**config.mk**
```make
export PLATFORM = ihp-sg13g2
export DESIGN_NAME = blinky_sim_top
export DESIGN_NICKNAME = d
export VERILOG_FILES = /design/src/rtl/blinky_sim_top.sv
export SDC_FILE = /design/constraint.sdc
export NUM_CORES = 1
export LEC_CHECK = 0
export ABC_AREA = 1
export BUFFER_PORTS_ARGS = -buffer_cell sg13g2_buf_2
export CAP_MARGIN = 20
export CORE_AREA = 18 18 81 84
export CTS_CLUSTER_DIAMETER = 200
export DETAILED_ROUTE_END_ITERATION = 8
export DIE_AREA = 0 0 99 102
export PLACE_DENSITY_LB_ADDON = 0.3
export SKIP_LAST_GASP = 1
export SLEW_MARGIN = 20
export SYNTH_ARGS = -nofsm -noshare
export SYNTH_HDL_FRONTEND = slang
export SYNTH_SLANG_ARGS = --single-unit
```
**constraint.sdc**
```tcl
create_clock -name clk_i -period 2.1 [get_ports clk_i]
set_clock_uncertainty 0.1 [all_clocks]
set_input_delay 0.21 -clock clk_i [delete_from_list [all_inputs] [get_ports clk_i]]
set_output_delay 0.21 -clock clk_i [all_outputs]
set_load 0.02 [all_outputs]
```
**src/rtl/blinky_sim_top.sv**
```systemverilog
// Free-running LED blinker: a two-state ON/OFF FSM whose phase lengths are
// derived from the clock frequency and the requested on/off times.
module blinky_sim_top #(
  parameter int unsigned ClockFrequencyHz = 200,
  parameter int unsigned OnTimeMs         = 500,
  parameter int unsigned OffTimeMs        = 500
) (
  input  logic clk_i,
  input  logic rst_i,
  output logic led_o
);

  // Products are formed in 64 bits so large frequencies cannot overflow
  // before the truncating divide; a zero-length phase is clamped to one cycle.
  localparam longint unsigned OnRaw     = (64'(ClockFrequencyHz) * 64'(OnTimeMs)) / 64'd1000;
  localparam longint unsigned OffRaw    = (64'(ClockFrequencyHz) * 64'(OffTimeMs)) / 64'd1000;
  localparam longint unsigned OnCycles  = (OnRaw == 64'd0) ? 64'd1 : OnRaw;
  localparam longint unsigned OffCycles = (OffRaw == 64'd0) ? 64'd1 : OffRaw;
  localparam longint unsigned MaxCycles = (OnCycles > OffCycles) ? OnCycles : OffCycles;
  localparam int              CntW      = $clog2(MaxCycles + 64'd1);

  localparam logic [CntW-1:0] OnLast  = CntW'(OnCycles - 64'd1);
  localparam logic [CntW-1:0] OffLast = CntW'(OffCycles - 64'd1);

  if (ClockFrequencyHz == 0) begin : g_bad_clock
    $error("blinky_sim_top: ClockFrequencyHz must be >= 1");
  end

  typedef enum logic {
    OFF = 1'b0,
    ON  = 1'b1
  } state_t;

  state_t          state;
  logic [CntW-1:0] cnt;

  // led_o is a flop of its own rather than a decode of state, so the pin
  // never sees combinational glitches.
  // NOTE: sequential state uses non-blocking (<=) so every flop samples the
  // pre-edge values; blocking here would create order-dependent behaviour.
  always_ff @(posedge clk_i or posedge rst_i) begin
    if (rst_i) begin
      state <= OFF;
      cnt   <= '0;
      led_o <= 1'b0;
    end else begin
      unique case (state)
        OFF: begin
          if (cnt == OffLast) begin
            cnt   <= '0;
            state <= ON;
            led_o <= 1'b1;
          end else begin
            cnt <= cnt + CntW'(1);
          end
        end
        ON: begin
          if (cnt == OnLast) begin
            cnt   <= '0;
            state <= OFF;
            led_o <= 1'b0;
          end else begin
            cnt <= cnt + CntW'(1);
          end
        end
      endcase
    end
  end

endmodule

```
**ihp-sg13g2_excerpts/config.mk**
```make
# From ihp-sg13g2/config.mk (excerpt)
# A value set with ?= is a default, which the design's own settings replace.
export DONT_USE_CELLS += \
sg13g2_lgcp_1 \
sg13g2_sighold \
sg13g2_slgcp_1 \
sg13g2_dfrbp_2
export MIN_ROUTING_LAYER    ?= Metal2
export MAX_ROUTING_LAYER    ?= Metal5
```
**ihp-sg13g2_excerpts/tech.lef**
```lef
# From ihp-sg13g2/lef/sg13g2_tech.lef (excerpt)
LAYER Metal1
  TYPE ROUTING ;
  DIRECTION HORIZONTAL ;
  PITCH 0.42 ;
  WIDTH 0.16 ;
END Metal1
LAYER Metal2
  TYPE ROUTING ;
  DIRECTION VERTICAL ;
  PITCH 0.48 ;
  WIDTH 0.20 ;
END Metal2
LAYER Metal3
  TYPE ROUTING ;
  DIRECTION HORIZONTAL ;
  PITCH 0.42 ;
  WIDTH 0.20 ;
END Metal3
LAYER Metal4
  TYPE ROUTING ;
  DIRECTION VERTICAL ;
  PITCH 0.48 ;
  WIDTH 0.20 ;
END Metal4
LAYER Metal5
  TYPE ROUTING ;
  DIRECTION HORIZONTAL ;
  PITCH 0.42 ;
  WIDTH 0.20 ;
END Metal5
# From ihp-sg13g2/lef/sg13g2_stdcell.lef (excerpt)
SITE CoreSite
  CLASS CORE ;
  SIZE 0.48 BY 3.78 ;
END CoreSite
```
**ihp-sg13g2_excerpts/setRC.tcl**
```tcl
# From ihp-sg13g2/setRC.tcl (excerpt)
# kohm/um and pF/um, for estimates until the routed wires are extracted.
set_layer_rc -layer Metal2 -resistance 2.53519E-03 -capacitance 1.69121E-04
set_layer_rc -layer Metal3 -resistance 1.54329E-03 -capacitance 1.82832E-04
set_layer_rc -layer Metal4 -resistance 6.31424E-04 -capacitance 1.66454E-04
set_layer_rc -layer Metal5 -resistance 6.84051E-04 -capacitance 8.57431E-05
set_wire_rc -signal -resistance 2.07259E-03 -capacitance 1.73072E-04
set_wire_rc -clock -resistance 2.48603E-03 -capacitance 1.44812E-04
```
**ihp-sg13g2_excerpts/cells.lib**
```liberty
/* An excerpt, not the whole library; the values are those that the flow read. Cells: for some kinds
   of gate, the type with the most instances after synthesis (run 1). Some cells of the worst setup
   path after layout (run 1) are included. Some of that path's arcs have their delay table, with
   only the index points near the path's slews and loads. Other cells, attributes and tables are
   omitted. */
/* ihp-sg13g2/lib/sg13g2_stdcell_typ_1p20V_25C.lib */
library (sg13g2_stdcell_typ_1p20V_25C) {
  delay_model : table_lookup;
  capacitive_load_unit (1,pf);
  leakage_power_unit : "1pW";
  time_unit : "1ns";
  voltage_unit : "1V";
  nom_temperature : 25;
  nom_voltage : 1.2;
  operating_conditions (sg13g2_stdcell_typ_1p20V_25C) {
    process : 1;
    temperature : 25;
    voltage : 1.2;
  }
  lu_table_template (TIMING_DELAY_7x7ds1) {
    variable_1 : input_net_transition;
    variable_2 : total_output_net_capacitance;
  }
  cell (sg13g2_dfrbpq_1) {
    area : 48.9888;
    cell_leakage_power : 510.516;
    pin (Q) {
      direction : "output";
      function : "IQ";
      timing () {
        related_pin : "CLK";
        timing_sense : non_unate;
        timing_type : rising_edge;
        cell_fall (TIMING_DELAY_7x7ds1) {
          index_1 ("0.0186, 0.0966, 0.174");
          index_2 ("0.001, 0.0234, 0.039");
          values ( \
            "0.154285, 0.209118, 0.243731", \
            "0.191894, 0.246853, 0.281603", \
            "0.217177, 0.272107, 0.306819" \
          );
        }
      }
    }
    pin (CLK) {
      direction : "input";
      capacitance : 0.00276968;
      rise_capacitance : 0.00296935;
      fall_capacitance : 0.00253673;
    }
    pin (D) {
      direction : "input";
      capacitance : 0.00141962;
      rise_capacitance : 0.00140953;
      fall_capacitance : 0.00142972;
    }
    pin (RESET_B) {
      direction : "input";
      capacitance : 0.00508666;
      rise_capacitance : 0.00509659;
      fall_capacitance : 0.00507838;
    }
    ff (IQ,IQN) {
      clear : "RESET_B'";
      clocked_on : "CLK";
      next_state : "D";
    }
  }
  cell (sg13g2_inv_1) {
    area : 5.4432;
    cell_leakage_power : 63.0032;
    pin (Y) {
      direction : "output";
      function : "!(A)";
      timing () {
        related_pin : "A";
        timing_sense : negative_unate;
        timing_type : combinational;
        cell_rise (TIMING_DELAY_7x7ds1) {
          index_1 ("0.0186, 0.0966");
          index_2 ("0.001, 0.0234, 0.039");
          values ( \
            "0.0205647, 0.0848969, 0.128137", \
            "0.0398334, 0.127379, 0.172342" \
          );
        }
      }
    }
    pin (A) {
      direction : "input";
      capacitance : 0.00286745;
      rise_capacitance : 0.0029192;
      fall_capacitance : 0.00281571;
    }
  }
  cell (sg13g2_nand2_1) {
    area : 7.2576;
    cell_leakage_power : 81.2456;
    pin (Y) {
      direction : "output";
      function : "!(A*B)";
      timing () {
        related_pin : "A";
        timing_sense : negative_unate;
        timing_type : combinational;
        cell_fall (TIMING_DELAY_7x7ds1) {
          index_1 ("0.0186, 0.0966");
          index_2 ("0.001, 0.0234, 0.039");
          values ( \
            "0.0301493, 0.124142, 0.187883", \
            "0.0529312, 0.165599, 0.230177" \
          );
        }
      }
    }
    pin (A) {
      direction : "input";
      capacitance : 0.00288593;
      rise_capacitance : 0.00292764;
      fall_capacitance : 0.00284422;
    }
    pin (B) {
      direction : "input";
      capacitance : 0.00297812;
      rise_capacitance : 0.00309603;
      fall_capacitance : 0.0028602;
    }
  }
  cell (sg13g2_nand3b_1) {
    area : 12.7008;
    pin (Y) {
      direction : "output";
      function : "!(!A_N*B*C)";
      timing () {
        related_pin : "B";
        timing_sense : negative_unate;
        timing_type : combinational;
        cell_fall (TIMING_DELAY_7x7ds1) {
          index_1 ("0.0186, 0.0966, 0.174");
          index_2 ("0.0234, 0.039");
          values ( \
            "0.19242, 0.285745", \
            "0.225939, 0.319727", \
            "0.25704, 0.352557" \
          );
        }
      }
    }
    pin (A_N) {
      direction : "input";
      capacitance : 0.00222256;
      rise_capacitance : 0.00225252;
      fall_capacitance : 0.00219259;
    }
    pin (B) {
      direction : "input";
      capacitance : 0.00297309;
      rise_capacitance : 0.00307879;
      fall_capacitance : 0.00286738;
    }
    pin (C) {
      direction : "input";
      capacitance : 0.00298984;
      rise_capacitance : 0.00311115;
      fall_capacitance : 0.00286853;
    }
  }
  cell (sg13g2_nor2_1) {
    area : 7.2576;
    pin (Y) {
      direction : "output";
      function : "!(A+B)";
      timing () {
        related_pin : "B";
        timing_sense : negative_unate;
        timing_type : combinational;
        cell_rise (TIMING_DELAY_7x7ds1) {
          index_1 ("0.0186, 0.0966");
          index_2 ("0.001, 0.0234, 0.039");
          values ( \
            "0.0354437, 0.167884, 0.257977", \
            "0.0583183, 0.203188, 0.293381" \
          );
        }
      }
    }
    pin (A) {
      direction : "input";
      capacitance : 0.00304068;
      rise_capacitance : 0.00301218;
      fall_capacitance : 0.00306918;
    }
    pin (B) {
      direction : "input";
      capacitance : 0.00291906;
      rise_capacitance : 0.00299277;
      fall_capacitance : 0.00284534;
    }
  }
  cell (sg13g2_o21ai_1) {
    area : 9.072;
    pin (Y) {
      direction : "output";
      function : "!((A1+A2)*B1)";
      timing () {
        related_pin : "A2";
        timing_sense : negative_unate;
        timing_type : combinational;
        cell_rise (TIMING_DELAY_7x7ds1) {
          index_1 ("0.174, 0.3294, 0.6408");
          index_2 ("0.001, 0.0234");
          values ( \
            "0.108542, 0.286795", \
            "0.138326, 0.351492", \
            "0.182284, 0.454787" \
          );
        }
      }
    }
    pin (A1) {
      direction : "input";
      capacitance : 0.00337155;
      rise_capacitance : 0.00346418;
      fall_capacitance : 0.00327892;
    }
    pin (A2) {
      direction : "input";
      capacitance : 0.0033406;
      rise_capacitance : 0.00352754;
      fall_capacitance : 0.00315366;
    }
    pin (B1) {
      direction : "input";
      capacitance : 0.00320963;
      rise_capacitance : 0.00329962;
      fall_capacitance : 0.00311964;
    }
  }
}
```
Use of the excerpt's cells after synthesis (run 1)
{"cell": "dfrbpq_1", "count": 9, "total_area_um2": 440.9}
{"cell": "inv_1", "count": 8, "total_area_um2": 43.5}
{"cell": "nand2_1", "count": 6, "total_area_um2": 43.5}
{"cell": "nor2_1", "count": 5, "total_area_um2": 36.3}
{"cell": "nand3b_1", "count": 1, "total_area_um2": 12.7}
{"cell": "o21ai_1", "count": 1, "total_area_um2": 9.1}
{"cell": "other types (10)", "count": 12, "total_area_um2": 139.7}
{"cell": "all cells", "count": 42, "total_area_um2": 725.8}

Slew, load and delay along the final worst setup path (run 1)
Loads are pin plus wire capacitance. Wire resistance can move a delay away from a plain table lookup.
{"block": "layout_path_start", "path_type": "flip-flop to flip-flop", "launch_clock_arrival_ns": 0.1603}
{"cell": "dfrbpq_1", "pins": "CLK to Q", "edges": "rise to fall", "wire_delay_in_ns": 0.0000, "in_slew_ns": 0.0572, "fanout": 4, "output_load_pF": 0.0166, "arc_delay_ns": 0.2110}
{"cell": "inv_1", "pins": "A to Y", "edges": "fall to rise", "wire_delay_in_ns": 0.0002, "in_slew_ns": 0.0589, "fanout": 2, "output_load_pF": 0.0098, "arc_delay_ns": 0.0606}
{"cell": "nand2_1", "pins": "A to Y", "edges": "rise to fall", "wire_delay_in_ns": 0.0000, "in_slew_ns": 0.0533, "fanout": 1, "output_load_pF": 0.0052, "arc_delay_ns": 0.0595}
{"cell": "nor2_1", "pins": "B to Y", "edges": "fall to rise", "wire_delay_in_ns": 0.0000, "in_slew_ns": 0.0461, "fanout": 1, "output_load_pF": 0.0083, "arc_delay_ns": 0.0878}
{"cell": "nand3b_1", "pins": "B to Y", "edges": "rise to fall", "wire_delay_in_ns": 0.0001, "in_slew_ns": 0.0870, "fanout": 6, "output_load_pF": 0.0244, "arc_delay_ns": 0.2278}
{"cell": "o21ai_1", "pins": "A2 to Y", "edges": "fall to rise", "wire_delay_in_ns": 0.0003, "in_slew_ns": 0.2203, "fanout": 1, "output_load_pF": 0.0046, "arc_delay_ns": 0.1474}
{"block": "layout_path_end", "arrival_time_ns": 0.9551, "required_ns": 2.0240, "path_slack_ns": 1.0690}

==> qor.txt, run 1 <==
Critical Path Fanout Max: 6
Fin. Hold Viols: 0
DIE HEIGHT: 102 um
critical path class: register to register
max-fanout violation count: 0
# DRC: 0
Peak Freq: 970 MHz
via count: 259
commonest non-fill, non-tap cells in the layout: inv_1 (9), dfrbpq_1 (9), nand2_1 (6), nor2_1 (5), buf_2 (5)
Setup violations, final: 0
clk buf depth: 2
post_cts resized: 0
worst path required time: 2020 ps
post-placement cell count: 44
register bit total from synthesis: 9
remaining global-route overflow: 0
pre-CTS setup slack: 1140 ps
post-route setup slack: 1070 ps
data arrival time of the worst path: 960 ps
TritonCTS clock tree: built
Fillers: 298
synthesized net count: 44
worst r2r path cells: 5
# diodes: 0
CP Launch Type: register
worst skew pair latency: 170 ps
HP Class: register to register
dpl cell area: 737 um^2
crit share post-route: 49.1%
cell area after layout: 769 um^2
Cell Area, Synth: 726 um^2
status: complete, no violations
Yosys cell types: 16
vias in the first global route: 277
Peak supply drop: 0.000739 V
port buffer count: 2
unrepaired setup endpoints after global routing: no
NumNets Final: 51
Rel. slew slack: 91.2%
depth of the worst hold-timing path: 1
Initial Util: 18.1%
Cell Pwr Density: 388 nW/um^2
Leak: 202 nW
Power Total: 298 uW
I/O pin count: 3
Max-cap violations: 0
largest net degree at the start of global routing: 7
vias per cell: 5.40
antenna violations before repair: 0
FF-to-FF setup slack: 1070 ps
HPWL after DPL: 662 um
drt first pass iters: 2
CTS Hold Bufs: 0
GPL Wtd Cong: 0.448
cell row count: 17
Seq/Total Area, Yosys: 60.8%
clock sinks: 9
initial DRC count: 6
Post-Syn Area per Cell: 17.3 um^2
gr usage total: 1.62%
Final ANT Viol Nets: 0
core area: 4010 um^2
global-route wire length before repair: 1.58 mm
CP Capture Type: register
area growth from synthesis to layout: 6.00%
clk root buf: buf_2
worst-margin pin slew: 220 ps
Yosys warning total: 1
Tapcells: 0
Setup Buffers After CTS: 0
Die Wd: 99 um
Slew Viols, Final: 0
CTS HTree Levels: 1
share of layout cells above drive strength 1: 16.7%
Tmin final: 1030 ps
drt wl/cell: 19.5 um
final wirelength: 934 um
Clock transition at path regs: 60 ps
final instance count without filler cells: 48
sum of negative setup slack: 0 ps
Mapped Cells: 42
die area: 10100 um^2
total CTS buffers: 3
==> path summary, 6_finish.rpt <==
check,startpoint,endpoint
hold / removal,cnt[1],cnt[1]
setup / recovery,cnt[4],led_o
hold reg to reg,cnt[1],cnt[1]
min in group asynchronous,rst_i,cnt[0]
max in group asynchronous,rst_i,cnt[5]
setup reg to reg,cnt[4],led_o
==> where the power goes <==
part | switching [mW] | internal (mW)
Clock | 0.0420 | 0.0299
Combinational | 0.00246 | 0.000831
Sequential | 0 | 0.223
Total | 0.0444 | 0.254
==> Yosys cell counts <==
cell type | n | area share (%)
a21oi_1 | 1 | 1.3
nand4_1 | 1 | 1.5
nand2_1 | 6 | 6.0
nor2_1 | 5 | 5.0
inv_2 | 1 | 1.0
o21ai_1 | 1 | 1.3
nand3_1 | 2 | 2.5
dfrbpq_1 | 9 | 61
inv_1 | 8 | 6.0
buf_4 | 1 | 2.0
nand3b_1 | 1 | 1.7
xor2_1 | 1 | 2.0
xnor2_1 | 2 | 4.0
nor3_1 | 1 | 1.3
nor3_2 | 1 | 2.3
nand2_2 | 1 | 1.5
==> layer usage <==
metal | vias up | wire (um) | global-route usage, %
Metal1 | 147 | - | -
Metal2 | 106 | 408 | 3.43
Metal3 | 6 | 500 | 3.05
Metal5 | - | 0 | 0
Metal4 | 0 | 25 | 0
==> area by class of cell <==
type                       instances  area, um^2  area share (%)
clock buffer                       3        27.2            3.54
clock inverter                     1        5.44           0.708
inverter                           9        50.8            6.60
multi-input combinational         23         220            28.5
sequential                         9         441            57.3
timing repair buffer               3        25.4            3.30
==> registers in the layout, summed over array words and instances (netlist names) <==
name   cells
cnt        7
led_o      1
state      1
==> stage by stage <==
step / util [%] / hold slack, ps
after floorplan: - / 158
after global placement: 18.4 / 168
after detailed placement: 18.4 / 172
after CTS: 19.2 / 190
after global routing: 19.2 / 203
final: 19.2 / 185
==> critical path: stages, from the launching register on <==
cell and delay [ps]:
dfrbpq_1 210, inv_1 60, nand2_1 60, nor2_1 90, nand3b_1 230, o21ai_1 150
==> kinds of logic after synthesis <==
logic type / share of synthesized area (%)
simple gates: 21.7
buf+inv: 9.00
flops: 60.8
xor+xnor: 6.00
compound gates: 2.50
Note: power is estimated with default switching activity, not from simulation.
==> run 2: changes to the inputs <==
==> constraint.sdc (replaced) <==
create_clock -name clk_i -period 0.8 [get_ports clk_i]
set_clock_uncertainty 0.1 [all_clocks]
set_input_delay 0.08 -clock clk_i [delete_from_list [all_inputs] [get_ports clk_i]]
set_output_delay 0.08 -clock clk_i [all_outputs]
set_load 0.02 [all_outputs]
==> qor.txt, run 2 (synthesized netlist as in run 1, its figures left out) <==
gr usage total: 1.61% (-0.010 points)
Leak: 197 nW (-2.6%)
Rel. slew slack: 93.8% (+2.6 points)
DIE HEIGHT: 102 um (unchanged)
unrepaired setup endpoints after global routing: yes
sum of negative setup slack: -24.9 ps (-24.9 ps)
pre-CTS setup slack: -27.7 ps (-1170 ps)
Cell Chain, Critical Path: inv_2 -> nand2_2 -> nor2_2 -> nand3b_1 -> buf_4 -> nand3_1 -> nand2_1
core area: 4010 um^2 (unchanged)
max FFs per register: 7 (unchanged)
vias in the first global route: 314 (+13%)
Fin. Hold Viols: 0 (unchanged)
Metal3 WL: 472 um (-5.6%)
dpl cell area: 833 um^2 (+13%)
antenna violations before repair: 0 (unchanged)
Critical Path Fanout Max: 6 (unchanged)
largest reg by FF count: cnt
global-route wire length before repair: 1.69 mm (+7.4%)
crit share post-route: 102% (+53 points)
clk root buf: buf_2
worst-margin pin slew: 155 ps (-65.3 ps)
# diodes: 0 (unchanged)
critical path class: register to register
Slew Viols, Final: 0 (unchanged)
Cell Pwr Density: 839 nW/um^2 (+120%)
Peak Freq: 1230 MHz (+26%)
Max-cap violations: 0 (unchanged)
worst path required time: 740 ps (-1280 ps)
post-route setup slack: -16.2 ps (-1090 ps)
via count: 292 (+13%)
final wirelength: 967 um (+3.5%)
cell area after layout: 918 um^2 (+19%)
total CTS buffers: 3 (unchanged)
status: finished with violations
violated checks: setup timing
biggest regs: cnt (7), led_o (1), state (1)
Tmin final: 816 ps (-215 ps)
worst skew pair latency: 150 ps (-20 ps)
TritonCTS clock tree: built
WL Metal4: 0 um (-100%)
CTS HTree Levels: 1 (unchanged)
CP Launch Type: register
Power Total: 770 uW (+160%)
clock sinks: 9 (unchanged)
HPWL after DPL: 754 um (+14%)
max-fanout violation count: 0 (unchanged)
Clock transition at path regs: 50 ps (about the same)
I/O pin count: 3 (unchanged)
largest net degree at the start of global routing: 7 (unchanged)
die area: 10100 um^2 (unchanged)
Tapcells: 0 (unchanged)
commonest non-fill, non-tap cells in the layout: buf_1 (13), inv_1 (6), buf_2 (5), dfrbpq_1 (5)
NumNets Final: 65 (+27%)
DRT Metal2 WL: 495 um (+21%)
CTS Hold Bufs: 0 (unchanged)
area growth from synthesis to layout: 26.5%
Crit. Startpoint: cnt[4]
Crit-path slowest cell: dfrbpq_2
Die Wd: 99 um (unchanged)
Final ANT Viol Nets: 0 (unchanged)
cell row count: 17 (unchanged)
vias per cell: 4.71 (-13%)
# DRC: 0 (unchanged)
Critical Path Max Stage Delay: 200 ps (-30 ps)
Initial Util: 18.1% (unchanged)
initial DRC count: 22 (+16)
remaining global-route overflow: 0 (unchanged)
CP Capture Type: register
Fillers: 288 (-3.4%)
GPL Wtd Cong: 0.451 (+0.85%)
Setup violations, final: 4 (+4)
drt wl/cell: 15.6 um (-20%)
commonest non-fill, non-tap cell in the layout: buf_1
HP Class: primary input to asynchronous set/reset pin
Peak supply drop: 0.00525 V (+610%)
reg2reg start: cnt[4]
share of layout cells above drive strength 1: 32.3% (+16 points)
clk buf depth: 2 (unchanged)
drt first pass iters: 2 (unchanged)
port buffer count: 2 (unchanged)
data arrival time of the worst path: 760 ps (-200 ps)
-- run 2: cell types whose count changed in the layout (fill, tap and decap cells not counted), moves of 2 or more --
cell	delta
nand2_2	+2
nand2_1	-2
dfrbpq_1	-4
inv_1	-3
dfrbpq_2	+4
buf_1	+12
inv_2	+3
-- run 2: path summary, 6_finish.rpt --
kind | to | slack (ps) | depth (start not counted)
setup / recovery | cnt[6] | -20 | 7
hold / removal | cnt[2] | 140 | 2
setup reg to reg | cnt[6] | -20 | 7
hold reg to reg | state | 190 | 1
max in group asynchronous | led_o | 340 | 3
min in group clk_i | state | 190 | 1
-- run 2: through the flow --
step                instances  hold slack, ps  util (%)
global route               62             146      22.9
CTS                        60             144      22.2
detailed placement         54             179      20.8
global placement           54             177      20.8
floorplan                  42             158         -
finish                     62             141      22.9
-- run 2: what timing repair did --
action                                  in CTS  in global routing
gates resized for setup                      4                  6
endpoints found under the setup margin       6                  7
pin swaps                                    3                  2
setup buffers                                2                  2
gates cloned                                 0                  0
-- run 2: critical path, delay by kind of cell, from the launching register on --
family        cells  cell delay, ps
buf+inv           2             130
flops             1             200
simple gates      5             270
-- run 2: layout make-up --
cell class / instances / area, um^2 / share of cell area (%)
clock buffer: 3 / 27.2 / 2.96
clock inverter: 1 / 5.44 / 0.593
inverter: 9 / 56.2 / 6.13
multi-input combinational: 23 / 230 / 25.1
sequential: 9 / 448 / 48.8
timing repair buffer: 17 / 151 / 16.4
-- run 2: report_power, final --
part / internal, mW / total [mW] / switching [mW]
sequential: 0.588 / 0.588 / 0
combinational: 0.00599 / 0.0126 / 0.00659
clock: 0.0781 / 0.170 / 0.0919
total: 0.672 / 0.770 / 0.0985
-- run 2: layer usage --
metal,GRT usage (%),part of all wire (%)
Metal2,3.43,51
Metal5,0,0
Metal4,0,0
Metal3,3.01,49
==> run 3: changes to the inputs <==
--- a/config.mk
+++ b/config.mk
@@ -6,7 +6,7 @@
 export NUM_CORES = 1
 export LEC_CHECK = 0
 export ABC_AREA = 1
-export BUFFER_PORTS_ARGS = -buffer_cell sg13g2_buf_2
+export BUFFER_PORTS_ARGS = -buffer_cell sg13g2_buf_1
 export CAP_MARGIN = 20
 export CORE_AREA = 18 18 81 84
 export CTS_CLUSTER_DIAMETER = 200
==> qor.txt, run 3 (synthesized netlist as in run 1, its figures left out) <==
clk root buf: buf_2
worst skew pair latency: 160 ps (about the same)
Crit-path slowest cell: dfrbpq_2
clk buf depth: 2 (unchanged)
max FFs per register: 7 (unchanged)
CTS HTree Levels: 1 (unchanged)
TritonCTS clock tree: built
drt first pass iters: 2 (unchanged)
Cell Chain, Critical Path: nand2_2 -> nor3_2 -> buf_1 -> nand4_1 -> nand2_1
Fin. Hold Viols: 0 (unchanged)
Int Power: 672 uW (about the same)
remaining global-route overflow: 0 (unchanged)
Peak supply drop: 0.00678 V (+29%)
post-route setup slack: -92.3 ps (-76.0 ps)
critical path class: register to register
area growth from synthesis to layout: 31.5%
Initial Util: 18.1% (unchanged)
data arrival time of the worst path: 830 ps (+70 ps)
Max-cap violations: 0 (unchanged)
Slew Viols, Final: 0 (unchanged)
Critical Path Max Stage Delay: 200 ps (about the same)
post-layout util: 23.8% (+0.91 points)
Die Wd: 99 um (unchanged)
CTS Hold Bufs: 0 (unchanged)
unrepaired setup endpoints after global routing: yes
final wirelength: 1.13 mm (+17%)
vias in the first global route: 324 (+3.2%)
CP Launch Type: register
commonest non-fill, non-tap cell in the layout: buf_1
I/O pin count: 3 (unchanged)
Clock transition at path regs: 60 ps (about the same)
max-fanout violation count: 0 (unchanged)
HPWL after DPL: 766 um (+1.6%)
crit share post-route: 112% (+9.5 points)
gr usage total: 1.74% (+0.14 points)
worst path required time: 740 ps (about the same)
Setup violations, final: 7 (+3)
share of layout cells above drive strength 1: 32.3% (+0.050 points)
clock power share: 22.7% (+0.6 points)
clock sinks: 9 (unchanged)
Tapcells: 0 (unchanged)
initial DRC count: 26 (+18%)
cell row count: 17 (unchanged)
antenna violations before repair: 0 (unchanged)
DIE HEIGHT: 102 um (unchanged)
share of power burned in registers: 75.7% (-0.6 points)
Tmin final: 892 ps (+76.0 ps)
vias per cell: 4.68 (-0.70%)
Switching Share: 13.5% (+0.70 points)
via count: 304 (+4.1%)
CP Capture Type: register
Critical Path Fanout Max: 4 (-2)
drt wl/cell: 17.4 um (+11%)
largest reg by FF count: cnt
Peak Freq: 1120 MHz (-8.5%)
NumNets Final: 68 (+4.6%)
# DRC: 0 (unchanged)
biggest regs: cnt (7), led_o (1), state (1)
# diodes: 0 (unchanged)
violated checks: setup timing
Leak: 193 nW (-2.0%)
global-route wire length before repair: 1.81 mm (+7.2%)
Fillers: 293 (+1.7%)
largest net degree at the start of global routing: 7 (unchanged)
Switching Power: 105 uW (+6.4%)
sum of negative setup slack: -422 ps (-397 ps)
Cell Pwr Density: 814 nW/um^2 (-2.9%)
HP Class: primary input to asynchronous set/reset pin
GPL Wtd Cong: 0.448 (-0.69%)
die area: 10100 um^2 (unchanged)
Logic pwr share: 1.6% (about the same)
total CTS buffers: 3 (unchanged)
worst-margin pin slew: 155 ps (+0.215 ps)
Final ANT Viol Nets: 0 (unchanged)
Power Total: 777 uW (+0.90%)
commonest non-fill, non-tap cells in the layout: buf_1 (17), dfrbpq_1 (7), inv_1 (6), nand2_1 (5)
status: finished with violations
Rel. slew slack: 93.8% (about the same)
port buffer count: 2 (unchanged)
core area: 4010 um^2 (unchanged)
run 3: timing repair:
item                       4_1_cts  5_1_grt
hold endpoints to repair         0        0
setup endpoints to repair        6        7
setup buffers                    3        4
resized for setup                3       10
pin swaps                        1        7
run 3: path summary, 6_finish.rpt:
path                        start     end  slack, ps  cells past startpoint
max                        cnt[0]  cnt[6]        -90                      5
max in group asynchronous   rst_i  cnt[5]        350                      3
max reg2reg                cnt[0]  cnt[6]        -90                      5
min reg2reg                 state   state        190                      1
min                         rst_i  cnt[2]        140                      2
min in group clk_i          state   state        190                      1
run 3: area by class of cell:
type                    instances  area, um^2  share of cell area (%)
flip-flops and latches          9         445                    46.6
inverters                       9        56.2                    5.89
clock buffers                   3        27.2                    2.85
multi-input cells              23         250                    26.2
clock inverters                 1        5.44                   0.570
repair buffers                 20         171                    17.9
run 3: per-stage QoR:
| step | instance area, um^2 | std cells | worst slack [ps] | hold WS [ps] |
|---|---|---|---|---|
| global route | 954 | 65 | -146 | 157 |
| floorplan | 726 | 42 | -7.32 | 158 |
| global placement | 851 | 57 | -37.9 | 174 |
| detailed placement | 851 | 57 | -75.3 | 178 |
| CTS | 914 | 64 | -84.5 | 142 |
| finish | 954 | 65 | -92.3 | 135 |
run 3: power by group through the flow:
stage / Sequential (mW) / Combinational, mW / Clock (mW)
floorplan: 0.595 / 0.00438 / 0
global placement: 0.595 / 0.0125 / 0
detailed placement: 0.595 / 0.0128 / 0
CTS: 0.585 / 0.0128 / 0.183
global route: 0.587 / 0.0141 / 0.206
finish: 0.588 / 0.0124 / 0.176
run 3: per-layer routing:
layer / up-vias / routed length [um] / track usage, %
Metal5: - / 0 / 0
Metal4: 0 / 0 / 0
Metal3: 0 / 559 / 3.42
Metal2: 124 / 571 / 3.53
Metal1: 180 / - / -
run 3: critical path, delay by kind of cell, from the launching register on:
kind	cells	cell delay, ps
buf+inv	1	110
flops	1	200
simple gates	4	360
